==> config.mk <==
export PLATFORM = asap7
export DESIGN_NAME = minterm_scanner
export DESIGN_NICKNAME = d
export VERILOG_FILES = /design/src/rtl/minterm_scanner.sv
export SDC_FILE = /design/constraint.sdc
export NUM_CORES = 1
export LEC_CHECK = 0
export BUFFER_PORTS_ARGS = -buffer_cell BUFx2_ASAP7_75t_R
export CAP_MARGIN = 15
export CELL_PAD_IN_SITES_DETAIL_PLACEMENT = 1
export CELL_PAD_IN_SITES_GLOBAL_PLACEMENT = 1
export CORE_ASPECT_RATIO = 2
export CORE_MARGIN = 1.5
export CORE_UTILIZATION = 30
export CORNER = WC
export CTS_CLUSTER_SIZE = 10
export DETAILED_ROUTE_END_ITERATION = 8
export PLACE_DENSITY = 0.69
export SYNTH_ARGS = -nofsm -noshare
export SYNTH_HDL_FRONTEND = slang
export SYNTH_SLANG_ARGS = --single-unit
==> constraint.sdc <==
# times in ps, capacitances in fF
create_clock -name clk -period 475 [get_ports clk]
set_clock_uncertainty 20 [all_clocks]
set_input_delay 23.75 -clock clk [delete_from_list [all_inputs] [get_ports clk]]
set_output_delay 23.75 -clock clk [all_outputs]
set_load 3 [all_outputs]
==> src/rtl/minterm_scanner.sv <==
// Truth-table scanner: sweeps in_vec over 0..2^N_IN-1 and gathers y_in into a minterm mask.
// Optional golden-mask compare is enabled with `define MINTERM_SCANNER_COMPARE_EN.
module minterm_scanner #(
  parameter int N_IN   = 3,
  parameter int SETTLE = 0
) (
  input  logic                 clk,
  input  logic                 rst,
  input  logic                 start,
  input  logic [2**N_IN-1:0]   expected,
  output logic [N_IN-1:0]      in_vec,
  input  logic                 y_in,
  output logic                 busy,
  output logic                 done,
  output logic [2**N_IN-1:0]   mask,
  output logic                 match
);
  localparam int NV = 2**N_IN;
  localparam int HW = (SETTLE < 1) ? 1 : $clog2(SETTLE + 1);
  localparam logic [N_IN:0]   LAST_VEC = (N_IN+1)'(NV - 1);
  localparam logic [HW-1:0]   LAST_HOLD = HW'(SETTLE);

  typedef enum logic [1:0] {IDLE, SWEEP, FINISH} state_t;

  state_t          r_state, w_next;
  logic [N_IN:0]   r_vec;
  logic [HW-1:0]   r_hold;
  logic [NV-1:0]   r_mask;
  logic [NV-1:0]   w_mask_nxt;
  logic            w_accept, w_sample, w_last;

  assign in_vec   = r_vec[N_IN-1:0];
  assign mask     = r_mask;
  assign w_accept = (r_state == IDLE) && start;
  assign w_sample = (r_state == SWEEP) && (r_hold == LAST_HOLD);
  assign w_last   = w_sample && (r_vec == LAST_VEC);

  // Mask with the current sample folded in, so the final compare sees the last bit.
  always_comb begin
    w_mask_nxt         = r_mask;
    w_mask_nxt[in_vec] = y_in;
  end

  always_ff @(posedge clk) begin
    if (rst) r_state <= IDLE;
    else     r_state <= w_next;
  end

  always_comb begin
    w_next = r_state;
    busy   = 1'b0;
    done   = 1'b0;
    case (r_state)
      IDLE:   if (start) w_next = SWEEP;
      SWEEP: begin
        busy = 1'b1;
        if (w_last) w_next = FINISH;
      end
      FINISH: begin
        done   = 1'b1;
        w_next = IDLE;
      end
      default: w_next = IDLE;
    endcase
  end

  always_ff @(posedge clk) begin
    if (rst) begin
      r_vec  <= '0;
      r_hold <= '0;
      r_mask <= '0;
    end else if (w_accept) begin
      r_vec  <= '0;
      r_hold <= '0;
      r_mask <= '0;
    end else if (w_sample) begin
      r_mask <= w_mask_nxt;
      r_hold <= '0;
      r_vec  <= w_last ? '0 : r_vec + 1'b1;
    end else if (r_state == SWEEP) begin
      r_hold <= r_hold + 1'b1;
    end
  end

`ifdef MINTERM_SCANNER_COMPARE_EN
  logic [NV-1:0] r_exp;
  logic          r_match;

  // Result is latched on the final sample so it is already valid while done is high.
  always_ff @(posedge clk) begin
    if (rst) begin
      r_exp   <= '0;
      r_match <= 1'b0;
    end else if (w_accept) begin
      r_exp   <= expected;
      r_match <= 1'b0;
    end else if (w_last) begin
      r_match <= (w_mask_nxt == r_exp);
    end
  end

  assign match = r_match;
`else
  assign match = 1'b0 & (^expected);
`endif

endmodule

==> flow_metrics.py, run 1 <==
metrics = {
    "outcome": {
        "outcome": "complete, no violations",
    },
    "synth": {
        "synthTopCellsByArea": "DFFHQNx1 43%, AND3x1 8.5%, OAI21x1 6.8%",
        "avgSynthCellArea_sq_um": 0.118,
        "seq_area_frac_synth_pct": 42.7,
        "yosysWarnings": 1,
        "synth_cell_types": 20,
        "syn-cell-area_sq_um": 10.3,
        "synth_top_area_share_pct": 42.7,
        "syn_inst": 87,
        "ys_ff_latch": 15,
        "syn_nets": 99,
        "yosysTopAreaCell": "DFFHQNx1",
    },
    "finish": {
        "final_cell_area_sq_um": 13.1,
        "antenna-diode-count": 0,
        "fin_nets": 115,
        "drive_gt1_share_pct": 36.3,
        "syn2layout_area_growth_pct": 27.7,
    },
    "cts": {
        "insertion_delay_ps": 65,
        "cts_buffers": 3,
        "root_buffer": "BUFx2",
        "ctsResizeCount": 0,
        "clk_pin_slew_ps": 44,
        "clock_path_buffers": 2,
        "clkSinkCount": 15,
        "cts_htree_levels": 1,
        "cts_tree": "done",
        "cts_setup_buffers": 0,
    },
    "power_and_ir_drop": {
        "cellPowerDensity_mw_per_mm2": 4040,
        "p_sw_w": 0.0000137,
        "power_frac_seq_pct": 57.5,
        "swShare_pct": 25.8,
        "peakVddDrop_v": 0.00124,
        "p_leak_nw": 160,
        "pwr-share-clk_pct": 30.8,
        "p_int_w": 0.0000391,
        "power_frac_comb_pct": 11.8,
    },
    "grt": {
        "grt_pass1_vias": 785,
        "grt_max_degree": 13,
        "grt_util_all_layers_pct": 3.62,
        "grt_overflow_total": 0,
        "grt_pass1_wl_um": 351,
    },
    "detailed_routing": {
        "routed.top_layer": "M5",
        "wl_um": 214,
        "wl_per_cell_um": 1.32,
        "wl_m2_um": 64,
        "m4_length_um": 17,
        "antenna_left": 0,
        "routed_via_density": 4.57,
        "dr_total_vias": 740,
        "wl_m3_um": 121,
        "detail_route.iter0.violations": 12,
        "dr.pass1.iters": 2,
        "drcViolationCount": 0,
    },
    "sta": {
        "worst_pin_slew_ps": 125,
        "slew_viol_final": 0,
        "hold_viol": 0,
        "setup_violations": 0,
        "period_share_pct": 80.7,
        "rsz0062_at_grt": "false",
        "relSlewSlack_pct": 61.1,
        "tns_ps": 0,
        "finalCriticalPeriod_ps": 383,
        "timing.fmax_mhz": 2610,
        "whs_ps": 1.98,
    },
    "floorplan": {
        "io-pin-count": 26,
        "start_util_pct": 30.8,
        "die_x_um": 7.13,
        "coreArea_sq_um": 33.2,
        "fp.dieH_um": 11.3,
        "row_count": 30,
        "die-area_sq_um": 80.4,
    },
    "critical_path": {
        "ff2ff_path_depth": 4,
        "rrSetupSlack_ps": 92,
        "crit_required_ps": 499,
        "cp_max_fo": 5,
        "path_class": "reg -> reg",
        "cp-start-kind": "flip-flop",
        "reg2reg_from": "r_vec[2]$_SDFFE_PP0P_",
        "timing.rr.end": "r_state[1]$_SDFFE_PP0P_",
        "cp-end-kind": "flip-flop",
        "critPathArrivalTime_ps": 408,
    },
    "min_path": {
        "whs_path_depth": 4,
        "hold-path-endpoint": "r_state[1]$_SDFFE_PP0P_",
        "hold_path.startpoint": "rst",
        "hold_class": "in -> reg",
    },
    "place": {
        "place_hpwl_um": 176,
        "postPlaceCellArea_sq_um": 12.7,
        "routabilityCongestion": 0.567,
        "io_buffer_count": 16,
    },
    "flow_run": {
        "max-cap-violations": 0,
    },
}
==> how the worst max path moves through the flow <==
stage,cells past startpoint,end,startpoint
after global placement,4,r_state[1]$_SDFFE_PP0P_,r_vec[2]$_SDFFE_PP0P_
after CTS,4,r_state[1]$_SDFFE_PP0P_,r_vec[2]$_SDFFE_PP0P_
final,4,r_state[1]$_SDFFE_PP0P_,r_vec[2]$_SDFFE_PP0P_
after detailed placement,4,r_state[1]$_SDFFE_PP0P_,r_vec[2]$_SDFFE_PP0P_
after floorplan,4,r_state[1]$_SDFFE_PP0P_,r_vec[1]$_SDFFE_PP0P_
after global routing,4,r_state[1]$_SDFFE_PP0P_,r_vec[2]$_SDFFE_PP0P_
==> cells by family (layout without fill, tap and decap cells) <==
family                 count (synthesis)  in the layout  share of synthesized area (%)
AOI/OAI and AO/OA                     15             15                           15.9
buffers and inverters                 25             40                           13.4
DFF                                   15             15                           42.7
other                                  1              1                          0.427
and+or+nand+nor                       31             31                           27.6
==> critical path, stage by stage (launching register included) <==
cell	delay (ps)
DFFHQNx1	110
OR2x2	54
OR5x1	102
INVx2	22
AND4x2	52
==> layer usage <==
layer  track usage (%)  vias to the layer above
M7                   0                        -
M6                   0                        0
M5                2.27                        0
M4                1.94                       13
M3                8.11                       26
M2                5.24                      391
M1                   -                      310
==> flip-flops by register name, indices dropped and copies added, names as in the netlist <==
| name | cells |
|---|---|
| mask | 8 |
| r_vec | 4 |
| r_hold | 1 |
| r_state | 2 |
==> power by group through the flow <==
stage                      clock, W  combinational (W)  sequential (W)
after floorplan                   0         0.00000490       0.0000316
after global placement            0         0.00000600       0.0000316
after detailed placement          0         0.00000608       0.0000317
after CTS                 0.0000164         0.00000632       0.0000304
after global routing      0.0000172         0.00000664       0.0000305
final                     0.0000163         0.00000623       0.0000304
==> layout make-up <==
cell class                 instances  area (sq um)
sequential                        15          4.37
tie                                1        0.0437
fill                             220          20.1
timing repair buffer              19          1.39
clock buffer                       4         0.292
tap                               60          1.75
multi-input combinational         46          4.46
inverter                          17         0.787
==> placed cells by master, fill, tap and decap left out, drive strengths merged <==
master   n
TIELO    1
OAI21    6
OA211    2
OR2      1
OR3      8
AO21     2
AND4     1
NAND2    3
NOR2     1
AND5     1
OR5      1
DFFHQN  15
OA21     4
AND2     3
BUF     23
OR4      2
INV     17
AOI21    1
AND3    10
==> cells in the mapped netlist <==
library cell	count
AND2x2	3
AND3x1	10
AND4x2	1
AND5x1	1
AO21x1	2
AOI21x1	1
BUFx2	8
DFFHQNx1	15
INVx1	14
INVx2	3
NAND2x1	3
NOR2x1	1
OA211x2	2
OA21x2	4
OAI21x1	6
OR2x2	1
OR3x1	8
OR4x1	2
OR5x1	1
TIELOx1	1
==> through the flow <==
stage	setup WS (ps)	power (W)	utilization, %	instances
after floorplan	110	0.0000365	-	87
after global placement	97.8	0.0000376	38.1	156
after detailed placement	95.6	0.0000377	38.1	156
after CTS	91.5	0.0000531	39.4	162
after global routing	84.0	0.0000543	39.4	162
final	91.9	0.0000529	39.4	162
==> repair_timing <==
action	in CTS	in global routing
hold endpoints to repair	2	0
hold buffers	2	0
endpoints found under the setup margin	0	0
No activity file was read; power rests on OpenSTA's default activity.
==> run 2: changes to the inputs <==
==> constraint.sdc (replaced) <==
# times in ps, capacitances in fF
create_clock -name clk -period 360 [get_ports clk]
set_clock_uncertainty 20 [all_clocks]
set_input_delay 18 -clock clk [delete_from_list [all_inputs] [get_ports clk]]
set_output_delay 18 -clock clk [all_outputs]
set_load 3 [all_outputs]
==> run 2 against run 1 <==
Die area unchanged. Count of clock-buffer cells in the layout stayed put. Cell count grew 3.1%. Critical path type unchanged. Critical endpoint unchanged.
==> flow_metrics.py, run 2 (synthesis results as in run 1) <==
metrics = {
    "sta": {
        "worst_pin_slew_ps": 112,
        "slew_viol_final": 0,
        "relSlewSlack_pct": 65.1,
        "setup_violations": 0,
        "period_share_pct": 95.2,
        "timing.fmax_mhz": 2920,
        "finalCriticalPeriod_ps": 343,
        "hold_viol": 0,
        "rsz0062_at_grt": "false",
        "tns_ps": 0,
        "setup_ws_ps": 17.3,
    },
    "finish": {
        "largest_reg_flops": 8,
        "antenna-diode-count": 0,
        "final_common_cell": "BUFx2",
        "syn2layout_area_growth_pct": 33.3,
        "drive_gt1_share_pct": 39.3,
        "fin_nets": 120,
        "final_cell_mix": "26 x BUFx2, 15 x DFFHQNx1, 14 x INVx1",
    },
    "grt": {
        "grt_util_all_layers_pct": 3.42,
        "grt_pass1_vias": 789,
        "grt_max_degree": 10,
        "grt_overflow_total": 0,
        "grt_pass1_wl_um": 345,
    },
    "power_and_ir_drop": {
        "p_leak_nw": 172,
        "peakVddDrop_v": 0.00133,
        "p_total_w": 0.0000774,
        "cellPowerDensity_mw_per_mm2": 5670,
    },
    "place": {
        "routabilityCongestion": 0.552,
        "place_hpwl_um": 179,
        "place_ws_ps": 18.7,
        "io_buffer_count": 16,
    },
    "detailed_routing": {
        "routed_via_density": 4.47,
        "wl_per_cell_um": 1.26,
        "dr.pass1.iters": 2,
        "antenna_left": 0,
        "detail_route.iter0.violations": 22,
        "dr_total_vias": 747,
        "drcViolationCount": 0,
        "wl_um": 211,
    },
    "cts": {
        "root_buffer": "BUFx2",
        "clkSinkCount": 15,
        "insertion_delay_ps": 64,
        "clock_path_buffers": 2,
        "cts_buffers": 3,
        "ctsResizeCount": 0,
        "clk_pin_slew_ps": 44,
        "cts_tree": "done",
        "cts_htree_levels": 1,
    },
    "critical_path": {
        "cp-end-kind": "flip-flop",
        "worstPathCellList": "INVx1 > OR5x1 > INVx2 > AND4x2",
        "cp-start-kind": "flip-flop",
        "critPathArrivalTime_ps": 372,
        "crit_required_ps": 389,
        "path_class": "reg -> reg",
        "cp_max_fo": 5,
        "cp_slowest_cell": "OR5x1",
        "critical-path-max-stage-delay_ps": 102,
    },
    "floorplan": {
        "io-pin-count": 26,
        "row_count": 30,
        "coreArea_sq_um": 33.2,
        "fp.dieH_um": 11.3,
        "start_util_pct": 30.8,
        "die-area_sq_um": 80.4,
        "die_x_um": 7.13,
    },
    "flow_run": {
        "max-cap-violations": 0,
    },
    "min_path": {
        "hold_class": "in -> reg",
    },
    "outcome": {
        "outcome": "complete, no violations",
    },
}
[run 2: cell type report]
cell class	count	area (sq um)
flip-flops and latches	15	4.37
multi-input cells	46	4.46
repair buffers	24	1.82
tie cells	1	0.0437
clock buffers	4	0.423
inverters	17	0.787
well taps	60	1.75
fillers	239	19.6
[run 2: timing repair]
action,CTS,global route
setup buffers,0,0
hold buffers,2,1
endpoints found under the hold margin,2,1
[run 2: final timing paths]
kind / from / to / slack [ps] / cells past startpoint
setup / recovery: r_state[1]$_SDFFE_PP0P_ / r_state[1]$_SDFFE_PP0P_ / 17 / 4
hold / removal: start / r_state[0]$_SDFFE_PP0P_ / 4 / 3
setup reg to reg: r_state[1]$_SDFFE_PP0P_ / r_state[1]$_SDFFE_PP0P_ / 17 / 4
hold reg to reg: r_vec[3]$_SDFFE_PP0P_ / r_state[1]$_SDFFE_PP0P_ / 68 / 1
[run 2: worst max-delay path: cells and delay by family (launching register included)]
family                 cells  cell delay (ps)
buffers and inverters      2               56
and+or+nand+nor            2              154
DFF                        1               96
[run 2: metrics by stage]
step | cells | hold WS [ps] | utilization, % | cell area, sq um
final | 167 | 3.97 | 41.1 | 13.7
after detailed placement | 160 | 43.8 | 39.2 | 13.0
after CTS | 166 | 1.83 | 40.9 | 13.6
after floorplan | 87 | 11.7 | - | 10.2
after global routing | 167 | 0.809 | 41.1 | 13.7
after global placement | 160 | 41.5 | 39.2 | 13.0
[run 2: report_power, final]
group,internal (W),switching [W],leakage [nW]
sequential,0.0000394,0.000000706,38.4
clock,0.0000158,0.0000126,7.07
combinational,0.00000399,0.00000483,126
total,0.0000591,0.0000181,172
[run 2: routing by layer]
metal / GRT usage (%) / wire length, um / up-vias
M7: 0 / 0 / -
M6: 0 / 0 / 0
M5: 1.50 / 7 / 0
M4: 1.31 / 12 / 13
M3: 8.15 / 124 / 28
M2: 5.36 / 66 / 386
M1: - / - / 320
==> run 3: changes to the inputs <==
--- a/config.mk
+++ b/config.mk
@@ -16,6 +16,7 @@
 export CTS_CLUSTER_SIZE = 10
 export DETAILED_ROUTE_END_ITERATION = 8
 export PLACE_DENSITY = 0.69
+export RECOVER_POWER = 25
 export SYNTH_ARGS = -nofsm -noshare
 export SYNTH_HDL_FRONTEND = slang
 export SYNTH_SLANG_ARGS = --single-unit
==> constraint.sdc (replaced) <==
# times in ps, capacitances in fF
create_clock -name clk -period 430 [get_ports clk]
set_clock_uncertainty 20 [all_clocks]
set_input_delay 21.5 -clock clk [delete_from_list [all_inputs] [get_ports clk]]
set_output_delay 21.5 -clock clk [all_outputs]
set_load 3 [all_outputs]
==> run 3 against run 2 <==
Clock power grew 27%. Via count grew 4.8%. Highest routed layer unchanged. Register-to-register slack gained 50 ps. Largest power group is now clock. Total power shrank 1.1%. Largest cell class unchanged.
==> flow_metrics.py, run 3 (synthesis results as in run 1) <==
metrics = {
    "grt": {
        "grt_pass1_vias": 801,
        "grt_overflow_total": 0,
        "grt_pass1_wl_um": 357,
        "grt_max_degree": 13,
        "grt_util_all_layers_pct": 3.60,
    },
    "min_path": {
        "hold_path.startpoint": "y_in",
        "hold_class": "in -> reg",
        "hold-path-endpoint": "mask[7]$_SDFFE_PP0P_",
        "whs_path_depth": 3,
    },
    "cts": {
        "cts_tree": "done",
        "cts_setup_buffers": 0,
        "clk_pin_slew_ps": 50,
        "cts_htree_levels": 1,
        "cts_buffers": 3,
        "root_buffer": "BUFx2",
        "clock_path_buffers": 2,
        "insertion_delay_ps": 67,
        "cts_hold_buf": 2,
        "ctsResizeCount": 0,
        "clkSinkCount": 15,
    },
    "power_and_ir_drop": {
        "p_int_w": 0.0000597,
        "cellPowerDensity_mw_per_mm2": 5630,
        "power_frac_seq_pct": 43.8,
        "pwr-share-clk_pct": 47.0,
        "swShare_pct": 21.8,
        "p_leak_nw": 171,
        "p_total_w": 0.0000766,
        "power_frac_comb_pct": 9.2,
        "p_sw_w": 0.0000167,
        "peakVddDrop_v": 0.00257,
    },
    "finish": {
        "drive_gt1_share_pct": 37.5,
        "fin_nets": 117,
        "instances_no_fill": 164,
        "final_common_cell": "BUFx2",
        "syn2layout_area_growth_pct": 32.7,
        "fin_util_pct": 40.9,
        "antenna-diode-count": 0,
        "final_cell_mix": "24 x BUFx2, 15 x DFFHQNx1, 14 x INVx1",
        "largest_reg_flops": 8,
    },
    "detailed_routing": {
        "wl_um": 225,
        "dr_total_vias": 783,
        "routed_via_density": 4.77,
        "dr.pass1.iters": 1,
        "m4_length_um": 17,
        "wl_per_cell_um": 1.37,
        "drcViolationCount": 0,
        "detail_route.iter0.violations": 0,
        "wl_m3_um": 126,
        "wl_m2_um": 70,
        "antenna_left": 0,
    },
    "floorplan": {
        "start_util_pct": 30.8,
        "fp.dieH_um": 11.3,
        "die_x_um": 7.13,
        "die-area_sq_um": 80.4,
        "io-pin-count": 26,
        "row_count": 30,
        "coreArea_sq_um": 33.2,
    },
    "sta": {
        "hold_viol": 0,
        "setup_violations": 0,
        "whs_ps": 2.36,
        "slew_viol_final": 0,
        "rsz0062_at_grt": "false",
        "timing.fmax_mhz": 2760,
        "finalCriticalPeriod_ps": 362,
        "relSlewSlack_pct": 59.8,
        "worst_pin_slew_ps": 129,
        "period_share_pct": 84.3,
        "tns_ps": 0,
    },
    "critical_path": {
        "rrSetupSlack_ps": 68,
        "timing.rr.end": "mask[2]$_SDFFE_PP0P_",
        "cp_max_fo": 8,
        "cp-start-kind": "flip-flop",
        "path_class": "reg -> reg",
        "reg2reg_from": "r_state[1]$_SDFFE_PP0P_",
        "crit_required_ps": 456,
        "cp-end-kind": "flip-flop",
        "critPathArrivalTime_ps": 388,
        "ff2ff_path_depth": 4,
    },
    "place": {
        "routabilityCongestion": 0.564,
        "io_buffer_count": 16,
        "place_inst": 157,
        "place_hpwl_um": 182,
    },
    "outcome": {
        "outcome": "complete, no violations",
    },
    "flow_run": {
        "max-cap-violations": 0,
    },
}
## run 3: layer usage
layer / GRT usage (%) / part of all wire [%]
M2: 5.41 / 31
M3: 8.34 / 56
M4: 1.68 / 7.6
M5: 1.91 / 4.9
M6: 0 / 0
M7: 0 / 0
## run 3: final cells by class
cell class / count / area [sq um]
well taps: 60 / 1.75
inverters: 17 / 0.787
flip-flops and latches: 15 / 4.37
multi-input cells: 46 / 4.46
repair buffers: 21 / 1.53
tie cells: 1 / 0.0437
fillers: 235 / 19.6
clock buffers: 4 / 0.656
## run 3: critical path, cell delays in order (launching register included)
cell and delay, ps:
DFFHQNx1 107, INVx1 41, OR4x1 98, OAI21x1 32, AND3x1 41
## run 3: power by group through the flow
stage | combinational (W) | sequential, W | clock [W]
finish | 0.00000703 | 0.0000336 | 0.0000360
global route | 0.00000743 | 0.0000336 | 0.0000368
CTS | 0.00000697 | 0.0000336 | 0.0000358
detailed placement | 0.00000672 | 0.0000350 | 0
global placement | 0.00000662 | 0.0000349 | 0
floorplan | 0.00000540 | 0.0000349 | 0
## run 3: worst max-delay path by stage
stage | depth (start not counted) | slack, ps | startpoint | end
after CTS | 4 | 69 | r_state[1]$_SDFFE_PP0P_ | mask[2]$_SDFFE_PP0P_
after global placement | 4 | 85 | r_state[1]$_SDFFE_PP0P_ | mask[4]$_SDFFE_PP0P_
final | 4 | 68 | r_state[1]$_SDFFE_PP0P_ | mask[2]$_SDFFE_PP0P_
after detailed placement | 4 | 79 | r_state[1]$_SDFFE_PP0P_ | mask[2]$_SDFFE_PP0P_
after floorplan | 4 | 65 | r_vec[1]$_SDFFE_PP0P_ | r_state[1]$_SDFFE_PP0P_
after global routing | 4 | 56 | r_state[1]$_SDFFE_PP0P_ | mask[2]$_SDFFE_PP0P_
## run 3: per-stage QoR
step                instance area [sq um]  setup slack [ps]
finish                               13.6              67.7
global placement                     12.7              84.5
CTS                                  13.5              69.1
floorplan                            10.2              65.4
global route                         13.6              56.0
detailed placement                   12.7              78.8
